This run uses the IHP SG13G2 PDK with a modified .lib file. The gates' delay, capacitance and power values were changed, so the results differ from those of the original IHP SG13G2. The other PDK files (.lef, .gds, wire RC) are unchanged.

==> src/rtl/cb_updown_counter.sv <==
// cb_updown_counter: registered, loadable, cascadable modulo-MODULUS up/down
// counter. CON=1 counts up and CON=0 counts down. CO is a combinational
// carry/borrow out that feeds the CI of the next stage. TC is a one-cycle
// registered pulse that marks a wrap.
module cb_updown_counter #(
    parameter int unsigned     WIDTH   = 4,
    parameter longint unsigned MODULUS = 16,
    parameter longint unsigned INIT    = 0
) (
    input  logic             CK,
    input  logic             CD,
    input  logic             CE,
    input  logic             CI,
    input  logic             CON,
    input  logic             LOAD,
    input  logic [WIDTH-1:0] D,
    output logic [WIDTH-1:0] Q,
    output logic             CO,
    output logic             TC
);

    // Comparisons use WIDTH+1 bits so that MODULUS == 2**WIDTH can be represented.
    localparam logic [WIDTH:0]   ONE_EXT = {{WIDTH{1'b0}}, 1'b1};
    localparam logic [WIDTH:0]   MOD_EXT = MODULUS[WIDTH:0];
    localparam logic [WIDTH:0]   TOP_EXT = MOD_EXT - ONE_EXT;
    localparam logic [WIDTH-1:0] TOP_Q   = TOP_EXT[WIDTH-1:0];
    localparam logic [WIDTH-1:0] INIT_Q  = INIT[WIDTH-1:0];

    logic [WIDTH-1:0] q_q, q_d;
    logic             tc_q, tc_d;

    logic [WIDTH:0]   q_ext;
    logic [WIDTH-1:0] q_inc;
    logic [WIDTH-1:0] q_dec;
    logic             at_top;
    logic             at_zero;
    logic             out_of_range;

    // Decode the terminal states and the +/-1 neighbours of the current count.
    // A value at or above MODULUS-1 counts as the up terminal, so a value that
    // was loaded out of range wraps to 0 on the next up step.
    assign q_ext        = {1'b0, q_q};
    assign q_inc        = WIDTH'(q_ext + ONE_EXT);
    assign q_dec        = WIDTH'(q_ext - ONE_EXT);
    assign at_top       = (q_ext >= TOP_EXT);
    assign at_zero      = (q_q == '0);
    assign out_of_range = (q_ext >= MOD_EXT);

    // The cascade output does not depend on CE or LOAD. It stays valid during reset.
    assign CO = CI & (CON ? at_top : at_zero);

    // Next-state logic. Priority order is CE, then LOAD, then CI, then direction.
    always_comb begin
        // NOTE: defaults come first so that every path assigns every output. Without them a latch would be inferred.
        q_d  = q_q;
        tc_d = 1'b0;
        if (CE) begin
            if (LOAD) begin
                q_d = D;
            end else if (CI) begin
                if (CON) begin
                    if (at_top) begin
                        q_d  = '0;
                        tc_d = 1'b1;
                    end else begin
                        q_d = q_inc;
                    end
                end else begin
                    if (at_zero) begin
                        q_d  = TOP_Q;
                        tc_d = 1'b1;
                    end else if (out_of_range) begin
                        // An out-of-range value returns to the top of the range. This is not a wrap, so TC stays low.
                        q_d = TOP_Q;
                    end else begin
                        q_d = q_dec;
                    end
                end
            end
        end
    end

    // State register with an asynchronous clear to INIT.
    always_ff @(posedge CK or posedge CD) begin
        // NOTE: the clear is asynchronous, so CD must be in the sensitivity list. Sequential state uses non-blocking assignments only.
        if (CD) begin
            q_q  <= INIT_Q;
            tc_q <= 1'b0;
        end else begin
            q_q  <= q_d;
            tc_q <= tc_d;
        end
    end

    assign Q  = q_q;
    assign TC = tc_q;

endmodule

==> config.mk <==
export PLATFORM = ihp-sg13g2
export DESIGN_NAME = cb_updown_counter
export DESIGN_NICKNAME = d
export VERILOG_FILES = /design/src/rtl/cb_updown_counter.sv
export SDC_FILE = /design/constraint.sdc
export NUM_CORES = 1
export LEC_CHECK = 0
export BUFFER_PORTS_ARGS = -buffer_cell sg13g2_buf_2
export CORE_AREA = 18 18 81 84
export CTS_BUF_LIST = sg13g2_buf_2
export DETAILED_ROUTE_END_ITERATION = 8
export DIE_AREA = 0 0 99 102
export LIB_FILES = /design/modified/sg13g2_stdcell_typ_1p20V_25C.lib
export PLACE_DENSITY = 0.3
export SYNTH_ARGS = -nofsm -noshare
export SYNTH_HDL_FRONTEND = slang
export SYNTH_SLANG_ARGS = --single-unit
==> constraint.sdc <==
create_clock -name CK -period 1.7 [get_ports CK]
set_input_delay 0 -clock CK [delete_from_list [all_inputs] [get_ports CK]]
set_output_delay 0 -clock CK [all_outputs]
set_load 0.02 [all_outputs]
==> ihp-sg13g2_excerpts/config.mk <==
# Some lines of ihp-sg13g2/config.mk
# The design's config.mk overrides what is set with ?=.
export DONT_USE_CELLS += \
sg13g2_lgcp_1 \
sg13g2_sighold \
sg13g2_slgcp_1 \
sg13g2_dfrbp_2
export MIN_ROUTING_LAYER    ?= Metal2
export MAX_ROUTING_LAYER    ?= Metal5
==> ihp-sg13g2_excerpts/tech.lef <==
# Some lines of ihp-sg13g2/lef/sg13g2_tech.lef
LAYER Metal1
  TYPE ROUTING ;
  DIRECTION HORIZONTAL ;
  PITCH 0.42 ;
  WIDTH 0.16 ;
END Metal1
LAYER Metal2
  TYPE ROUTING ;
  DIRECTION VERTICAL ;
  PITCH 0.48 ;
  WIDTH 0.20 ;
END Metal2
LAYER Metal3
  TYPE ROUTING ;
  DIRECTION HORIZONTAL ;
  PITCH 0.42 ;
  WIDTH 0.20 ;
END Metal3
LAYER Metal4
  TYPE ROUTING ;
  DIRECTION VERTICAL ;
  PITCH 0.48 ;
  WIDTH 0.20 ;
END Metal4
LAYER Metal5
  TYPE ROUTING ;
  DIRECTION HORIZONTAL ;
  PITCH 0.42 ;
  WIDTH 0.20 ;
END Metal5
# Some lines of ihp-sg13g2/lef/sg13g2_stdcell.lef
SITE CoreSite
  CLASS CORE ;
  SIZE 0.48 BY 3.78 ;
END CoreSite
==> ihp-sg13g2_excerpts/setRC.tcl <==
# Some lines of ihp-sg13g2/setRC.tcl
# kohm/um and pF/um, for estimates until the routed wires are extracted.
set_layer_rc -layer Metal2 -resistance 2.53519E-03 -capacitance 1.69121E-04
set_layer_rc -layer Metal3 -resistance 1.54329E-03 -capacitance 1.82832E-04
set_layer_rc -layer Metal4 -resistance 6.31424E-04 -capacitance 1.66454E-04
set_layer_rc -layer Metal5 -resistance 6.84051E-04 -capacitance 8.57431E-05
set_wire_rc -signal -resistance 2.07259E-03 -capacitance 1.73072E-04
set_wire_rc -clock -resistance 2.48603E-03 -capacitance 1.44812E-04
==> ihp-sg13g2_excerpts/modified/cells.lib <==
/* modified .lib: these are not the original PDK's values */
/* An excerpt, not the whole library; the values are the modified ones that the flow read. Cells:
   for some kinds of gate, the type with the most instances after synthesis. It also covers part of
   the worst setup path after layout. Delay tables are given for some arcs of that path, cut to the
   rows and columns near its slews and loads. The other tables are samples, cut to their first index
   points. Other cells, attributes and tables are omitted. */
/* /design/modified/sg13g2_stdcell_typ_1p20V_25C.lib (modified) */
library (sg13g2_stdcell_typ_1p20V_25C) {
  delay_model : table_lookup;
  capacitive_load_unit (1,pf);
  leakage_power_unit : "1pW";
  time_unit : "1ns";
  voltage_unit : "1V";
  nom_voltage : 1.2;
  power_lut_template (POWER_7x7ds1) {
    variable_1 : input_transition_time;
    variable_2 : total_output_net_capacitance;
  }
  lu_table_template (TIMING_DELAY_7x7ds1) {
    variable_1 : input_net_transition;
    variable_2 : total_output_net_capacitance;
  }
  power_lut_template (passive_POWER_7x1ds1) {
    variable_1 : input_transition_time;
  }
  cell (sg13g2_a22oi_1) {
    area : 10.8486;
    cell_leakage_power : 112.481;
    pin (Y) {
      direction : "output";
      function : "!((A1*A2)+(B1*B2))";
      timing () {
        related_pin : "A1";
        timing_sense : negative_unate;
        timing_type : combinational;
        cell_rise (TIMING_DELAY_7x7ds1) {
          index_1 ("0.0186, 0.0966, 0.174");
          index_2 ("0.001, 0.0234");
          values ( \
            "0.0405565, 0.139162", \
            "0.061521, 0.164142", \
            "0.0739879, 0.184934" \
          );
        }
      }
    }
    pin (A1) {
      direction : "input";
      capacitance : 0.00251392;
    }
    pin (A2) {
      direction : "input";
      capacitance : 0.00250751;
    }
    pin (B1) {
      direction : "input";
      capacitance : 0.00246067;
    }
    pin (B2) {
      direction : "input";
      capacitance : 0.00244247;
    }
  }
  cell (sg13g2_and2_2) {
    area : 10.8864;
    pin (X) {
      direction : "output";
      function : "(A*B)";
      timing () {
        related_pin : "B";
        timing_sense : positive_unate;
        timing_type : combinational;
        cell_rise (TIMING_DELAY_7x7ds1) {
          index_1 ("0.0186, 0.0966");
          index_2 ("0.001, 0.0468");
          values ( \
            "0.0535567, 0.101815", \
            "0.0743913, 0.123087" \
          );
        }
      }
    }
    pin (A) {
      direction : "input";
      capacitance : 0.00294482;
    }
    pin (B) {
      direction : "input";
      capacitance : 0.00296174;
    }
  }
  cell (sg13g2_and4_2) {
    area : 16.3296;
    cell_leakage_power : 178.555;
    pin (X) {
      direction : "output";
      function : "(A*B*C*D)";
    }
    pin (A) {
      direction : "input";
      capacitance : 0.00275346;
    }
    pin (B) {
      direction : "input";
      capacitance : 0.00289139;
    }
    pin (C) {
      direction : "input";
      capacitance : 0.00288885;
    }
    pin (D) {
      direction : "input";
      capacitance : 0.00289664;
    }
  }
  cell (sg13g2_buf_2) {
    area : 9.072;
    pin (X) {
      direction : "output";
      function : "A";
      timing () {
        related_pin : "A";
        timing_sense : positive_unate;
        timing_type : combinational;
        cell_rise (TIMING_DELAY_7x7ds1) {
          index_1 ("0.0186, 0.0966, 0.174");
          index_2 ("0.001, 0.0468");
          values ( \
            "0.0454153, 0.102224", \
            "0.0757418, 0.133426", \
            "0.0953637, 0.154247" \
          );
        }
      }
    }
    pin (A) {
      direction : "input";
      capacitance : 0.00264545;
    }
  }
  cell (sg13g2_dfrbpq_1) {
    area : 48.9888;
    cell_leakage_power : 296.099;
    pin (Q) {
      direction : "output";
      function : "IQ";
      timing () {
        related_pin : "CLK";
        timing_sense : non_unate;
        timing_type : rising_edge;
        cell_fall (TIMING_DELAY_7x7ds1) {
          index_1 ("0.0186, 0.0966");
          index_2 ("0.039, 0.0648");
          values ( \
            "0.241294, 0.29785", \
            "0.278787, 0.335314" \
          );
        }
      }
    }
    pin (CLK) {
      direction : "input";
      capacitance : 0.00301895;
      internal_power () {
        rise_power (passive_POWER_7x1ds1) {
          index_1 ("0.0186, 0.0966");
          values ( \
            "0.0150236, 0.0144983" \
          );
        }
      }
    }
    pin (D) {
      direction : "input";
      capacitance : 0.00154739;
    }
    pin (RESET_B) {
      direction : "input";
      capacitance : 0.00554446;
    }
    ff (IQ,IQN) {
      clear : "RESET_B'";
      clocked_on : "CLK";
      next_state : "D";
    }
  }
  cell (sg13g2_inv_1) {
    area : 5.4432;
    cell_leakage_power : 35.9118;
    pin (Y) {
      direction : "output";
      function : "!(A)";
      timing () {
        related_pin : "A";
        timing_sense : negative_unate;
        timing_type : combinational;
        cell_rise (TIMING_DELAY_7x7ds1) {
          index_1 ("0.0186, 0.0966, 0.174");
          index_2 ("0.001, 0.0234");
          values ( \
            "0.0143953, 0.0594278", \
            "0.0278834, 0.0891653", \
            "0.0346215, 0.112721" \
          );
        }
      }
    }
    pin (A) {
      direction : "input";
      capacitance : 0.00278143;
    }
  }
  cell (sg13g2_mux2_1) {
    area : 18.144;
    cell_leakage_power : 123.169;
    pin (X) {
      direction : "output";
      function : "(!S*A0)+(S*A1)";
      timing () {
        related_pin : "A0";
        timing_sense : positive_unate;
        timing_type : combinational;
        cell_rise (TIMING_DELAY_7x7ds1) {
          index_1 ("0.0186, 0.0966, 0.174");
          index_2 ("0.001, 0.0234");
          values ( \
            "0.0878716, 0.166418", \
            "0.127371, 0.206288", \
            "0.154251, 0.234161" \
          );
        }
      }
      internal_power () {
        related_pin : "S";
        rise_power (POWER_7x7ds1) {
          index_1 ("0.0186, 0.0966");
          index_2 ("0.001, 0.0234");
          values ( \
            "0.00953061, 0.00993024", \
            "0.0094347, 0.00981407" \
          );
        }
      }
    }
    pin (A0) {
      direction : "input";
      capacitance : 0.00283616;
    }
    pin (A1) {
      direction : "input";
      capacitance : 0.0029423;
    }
    pin (S) {
      direction : "input";
      capacitance : 0.00515132;
    }
  }
  cell (sg13g2_nand2_1) {
    area : 7.2576;
    cell_leakage_power : 46.31;
    pin (Y) {
      direction : "output";
      function : "!(A*B)";
      timing () {
        related_pin : "A";
        timing_sense : negative_unate;
        timing_type : combinational;
        cell_rise (TIMING_DELAY_7x7ds1) {
          index_1 ("0.0186, 0.0966, 0.174");
          index_2 ("0.001, 0.0234");
          values ( \
            "0.0147667, 0.0564592", \
            "0.0284086, 0.0841834", \
            "0.0352165, 0.10615" \
          );
        }
      }
    }
    pin (A) {
      direction : "input";
      capacitance : 0.00328996;
    }
    pin (B) {
      direction : "input";
      capacitance : 0.00339506;
    }
  }
  cell (sg13g2_nor2_1) {
    area : 7.2576;
    cell_leakage_power : 74.6312;
    pin (Y) {
      direction : "output";
      function : "!(A+B)";
    }
    pin (A) {
      direction : "input";
      capacitance : 0.00322312;
    }
    pin (B) {
      direction : "input";
      capacitance : 0.0030942;
    }
  }
  cell (sg13g2_nor4_2) {
    area : 21.7728;
    pin (Y) {
      direction : "output";
      function : "!(A+B+C+D)";
      timing () {
        related_pin : "B";
        timing_sense : negative_unate;
        timing_type : combinational;
        cell_rise (TIMING_DELAY_7x7ds1) {
          index_1 ("0.0966, 0.174, 0.3294");
          index_2 ("0.001, 0.0468");
          values ( \
            "0.112006, 0.346722", \
            "0.126041, 0.364771", \
            "0.14538, 0.398996" \
          );
        }
      }
    }
    pin (A) {
      direction : "input";
      capacitance : 0.00610441;
    }
    pin (B) {
      direction : "input";
      capacitance : 0.00606019;
    }
    pin (C) {
      direction : "input";
      capacitance : 0.00601238;
    }
    pin (D) {
      direction : "input";
      capacitance : 0.00586601;
    }
  }
  cell (sg13g2_o21ai_1) {
    area : 9.072;
    cell_leakage_power : 54.4552;
    pin (Y) {
      direction : "output";
      function : "!((A1+A2)*B1)";
      timing () {
        related_pin : "A1";
        timing_sense : negative_unate;
        timing_type : combinational;
        cell_rise (TIMING_DELAY_7x7ds1) {
          index_1 ("0.0186, 0.0966");
          index_2 ("0.001, 0.0234");
          values ( \
            "0.0447838, 0.14983", \
            "0.0638834, 0.171541" \
          );
        }
      }
      internal_power () {
        related_pin : "B1";
        rise_power (POWER_7x7ds1) {
          index_1 ("0.0186, 0.0966, 0.174");
          index_2 ("0.001, 0.0234");
          values ( \
            "0.00283087, 0.00368933", \
            "0.0025745, 0.00329479", \
            "0.00282236, 0.00305299" \
          );
        }
      }
    }
    pin (A1) {
      direction : "input";
      capacitance : 0.00340527;
    }
    pin (A2) {
      direction : "input";
      capacitance : 0.00337401;
    }
    pin (B1) {
      direction : "input";
      capacitance : 0.00324173;
    }
  }
  cell (sg13g2_or3_1) {
    area : 12.7008;
    cell_leakage_power : 60.9615;
    pin (X) {
      direction : "output";
      function : "(A+B+C)";
      timing () {
        related_pin : "A";
        timing_sense : positive_unate;
        timing_type : combinational;
        cell_rise (TIMING_DELAY_7x7ds1) {
          index_1 ("0.0186, 0.0966");
          index_2 ("0.001, 0.0234, 0.039");
          values ( \
            "0.0613286, 0.125587, 0.167112", \
            "0.10017, 0.164803, 0.20629" \
          );
        }
      }
    }
    pin (A) {
      direction : "input";
      capacitance : 0.00228292;
    }
    pin (B) {
      direction : "input";
      capacitance : 0.00222431;
    }
    pin (C) {
      direction : "input";
      capacitance : 0.00211471;
    }
  }
  cell (sg13g2_xnor2_1) {
    area : 14.5152;
    cell_leakage_power : 103.227;
    pin (Y) {
      direction : "output";
      function : "!(A^B)";
      timing () {
        related_pin : "A";
        timing_sense : non_unate;
        timing_type : combinational;
        cell_rise (TIMING_DELAY_7x7ds1) {
          index_1 ("0.0186, 0.0966");
          index_2 ("0.001, 0.0234");
          values ( \
            "0.0348135, 0.119306", \
            "0.0524402, 0.139893" \
          );
        }
      }
    }
    pin (A) {
      direction : "input";
      capacitance : 0.00652128;
    }
    pin (B) {
      direction : "input";
      capacitance : 0.00590244;
    }
  }
}
The following results are with the modified .lib, not the original.
# == The excerpt's cells in the synthesized netlist ==
# synth_cells_by_type
cell,n,total_area_um2
dfrbpq_1,5,244.9
o21ai_1,5,45.4
a22oi_1,3,32.5
nand2_1,3,21.8
inv_1,3,16.3
mux2_1,2,36.3
nor2_1,2,14.5
nor4_2,1,21.8
and4_2,1,16.3
xnor2_1,1,14.5
or3_1,1,12.7
and2_2,1,10.9
other types (9),11,112.5
total,39,600.5

# == Worst setup path after layout, arc by arc ==
# Extracted parasitics: loads include the wires, and delays are computed at the effective capacitance, not at the whole load.
# layout_launch
path_kind,reg-to-output
launch_clk_at_ns,0.1134
# layout_path_arcs
cell,pins,edge_in_out,wire_delay_in_ns,input_slew_ns,fanout,load_cap_pF,cell_delay_ns,out_arrival_ns
dfrbpq_1,CLK->Q,rise->fall,0.0000,0.0320,8,0.0412,0.2522,0.3656
nor4_2,B->Y,fall->rise,0.0002,0.1296,2,0.0095,0.1618,0.5276
mux2_1,A0->X,rise->rise,0.0001,0.1231,1,0.0038,0.1464,0.6741
and2_2,B->X,rise->rise,0.0000,0.0390,2,0.0076,0.0660,0.7400
buf_2,A->X,rise->rise,0.0001,0.0218,1,0.0237,0.0746,0.8148
# layout_path_end
arrival_time_ns,0.8152
required_time_ns,1.7000
slack_ns,0.8848

The following results are with the modified .lib, not the original.
==> impl_results.md <==
- Initial Utilization: 0.150
- Skew final: 0.965 ps
- DIE AREA: 10100 sq um
- Clk buf depth: 2
- RR Endpoint: TC
- Ratio of cells with drive above 1 in the final layout: 0.379
- HP Class: input port to register
- # Taps: 0
- Via count: 322
- FF-to-FF setup slack: 890 ps
- Core Rows: 17
- Post-DRT Antenna Nets: 0
- # nets final: 69
- Drt total wl: 1.45 mm
- Total of flip-flops plus latches after synthesis: 5
- RSZ-0062 raised after global routing: no
- Seq/Total Area, Yosys: 0.408
- Final Setup Violations: 0
- Placed Cells: 54
- Net Count, Synth: 49
- Mean Syn Cell Area: 15.4 sq um
- WHS Path Cells: 2
- Die W: 99 um
- MaxCap Viol Count: 0
- First-pass GRT wire length: 2.23 mm
- # IOs: 16
- Clk pin slew, worst setup/hold paths: 30 ps
- Max-fanout violation count: 0
- CP Class: register to primary output
- CORE AREA: 4010 sq um
- Worst vdd ir: 1.69 mV
- Startpoint types: register
- H-Tree Depth: 1
- DRT Metal2 WL: 791 um
- Gpl congestion: 0.441
- Fmax: 1.23 GHz
- CTS tree: done
- Crit-path max FO: 8
- Die Y: 102 um
- Initial antenna violation count: 0
- Area growth from synthesis to layout: 28.1%
- Hold endpoint: Q[1]
- First-pass DRT Iterations: 2
- Fillers: 305
- Ranking of synthesized cells by area: dfrbpq_1 41%, o21ai_1 7.6%, mux2_1 6.0%
- Area post-placement: 737 sq um
- Metal3 WL post-DR: 658 um
- DRC Markers: 0
- Post-route insts no fill: 58
- Via-to-Cell Ratio: 5.55
- Reg-to-Reg Start: Q[0]
- Dominant synthesized flop cell: dfrbpq_1
- Synth area leader: dfrbpq_1
- Largest net degree at the start of global routing: 9
- Vias in the first global route: 319
- Metal4 WL: 5 um
- Worst-margin pin slew: 171 ps
- Unique masters post-synth: 21
- TritonCTS Buffers: 3
- Final worst-path cycle share: 0.480
- Detailed Place HPWL: 1.19 mm
- Minimum clock period: 815 ps
- Post-synthesis instance total: 39
- Multi-input gate area: 339 sq um
- Relative slew slack: 0.932
- Pleak: 93.1 nW
- Hold wc startpoint: CE
- Fin. max-slew vios: 0
- Top cell type's share of synthesized area: 0.408
- Resized Gates After CTS: 0
- Hold_buf cts: 0
- Finished Cell Area: 769 sq um
- I/O Buffers: 15
- CP required: 1700 ps
- Post-CTS Setup Inserts: 0
- Register area: 245 sq um
- Worst r2r path cells: 4
- Total global routing overflow: 0
- Avg WL per Cell: 25.1 um
- Power per Cell Area: 548 nW/um^2
- Root Buffer: buf_2
- Worst EP arrival: 820 ps
- Hold Violations, Final: 0
- Ys Warns: 1
- Antenna diode count: 0
- Mapped Area: 601 sq um
- Setup tns final: 0 ps
- Top sig layer: Metal4
- Power Total: 0.421 mW
- CP endpoint kind: primary output
- GR Util All Layers: 0.0222
- Clk Latency, worst-skew pair: 110 ps
- Run status: finished clean
- Fin util: 0.192
- Clock sinks: 5
- DR iter-0 viols: 24
-- cell usage in the layout (no fill, tap or decap) --
master,instances
buf_2,18
dfrbpq_1,5
o21ai_1,5
inv_1,4
nand2_1,3
a22oi_1,3
mux2_1,2
nor2_1,2
nand3_1,2
a21oi_1,2
nand2b_1,1
or2_1,1
and3_1,1
nor3_1,1
nor4_2,1
and4_2,1
and2_2,1
nor2b_2,1
or3_1,1
xnor2_1,1
nand4_1,1
a21o_1,1
-- registers in the layout, indices dropped and copies added (netlist names) --
register and count:
Q 4, TC 1
-- per-stage QoR --
stage                     hold slack, ps  setup WS (ps)
after floorplan                     56.4            885
after global placement               159            924
after detailed placement             149            908
after CTS                           22.9            884
after global routing                23.5            823
final                               27.1            885
-- cell type report --
cell class	count	share of cell area
clock inverter	1	0.00708
timing repair buffer	15	0.177
inverter	3	0.0212
multi-input combinational	31	0.441
clock buffer	3	0.0354
sequential	5	0.318
-- worst max-delay path, stage by stage (launching register included) --
cell	delay [ps]
dfrbpq_1	250
nor4_2	160
mux2_1	150
and2_2	70
buf_2	70
-- report_power, final --
| group | switching, mW | internal (mW) | total [mW] |
|---|---|---|---|
| logic | 0.0362 | 0.0457 | 0.0819 |
| clock network | 0.0318 | 0.0467 | 0.0785 |
| registers | 0.0180 | 0.243 | 0.261 |
-- worst max path at each step --
stage / end / cells past startpoint / startpoint
3_3_place_gp: TC / 4 / Q[0]
5_1_grt: CO / 4 / Q[0]
3_5_place_dp: TC / 4 / Q[0]
6_report: CO / 4 / Q[0]
4_1_cts: CO / 4 / Q[0]
2_1_floorplan: TC / 4 / Q[0]
-- cells in the mapped netlist (2+ instances only) --
cell      count
mux2_1        2
nor2_1        2
nand2_1       3
a21oi_1       2
inv_1         3
o21ai_1       5
dfrbpq_1      5
nand3_1       2
a22oi_1       3
-- routing by layer --
layer	vias up	GRT usage
Metal1	183	-
Metal4	0	0
Metal3	3	0.0364
Metal2	136	0.0541
Metal5	-	0
-- cell families (layout without fill, tap and decap cells) --
group,after synthesis,in the layout,synth area share
AND/OR/NAND/NOR,17,17,0.299
buffers and inverters,3,22,0.0272
AO/OA/AOI/OAI,11,11,0.181
flip-flops,5,5,0.408
XOR/XNOR,1,1,0.0242
multiplexers,2,2,0.0604
No activity file was read; power rests on OpenSTA's default activity.
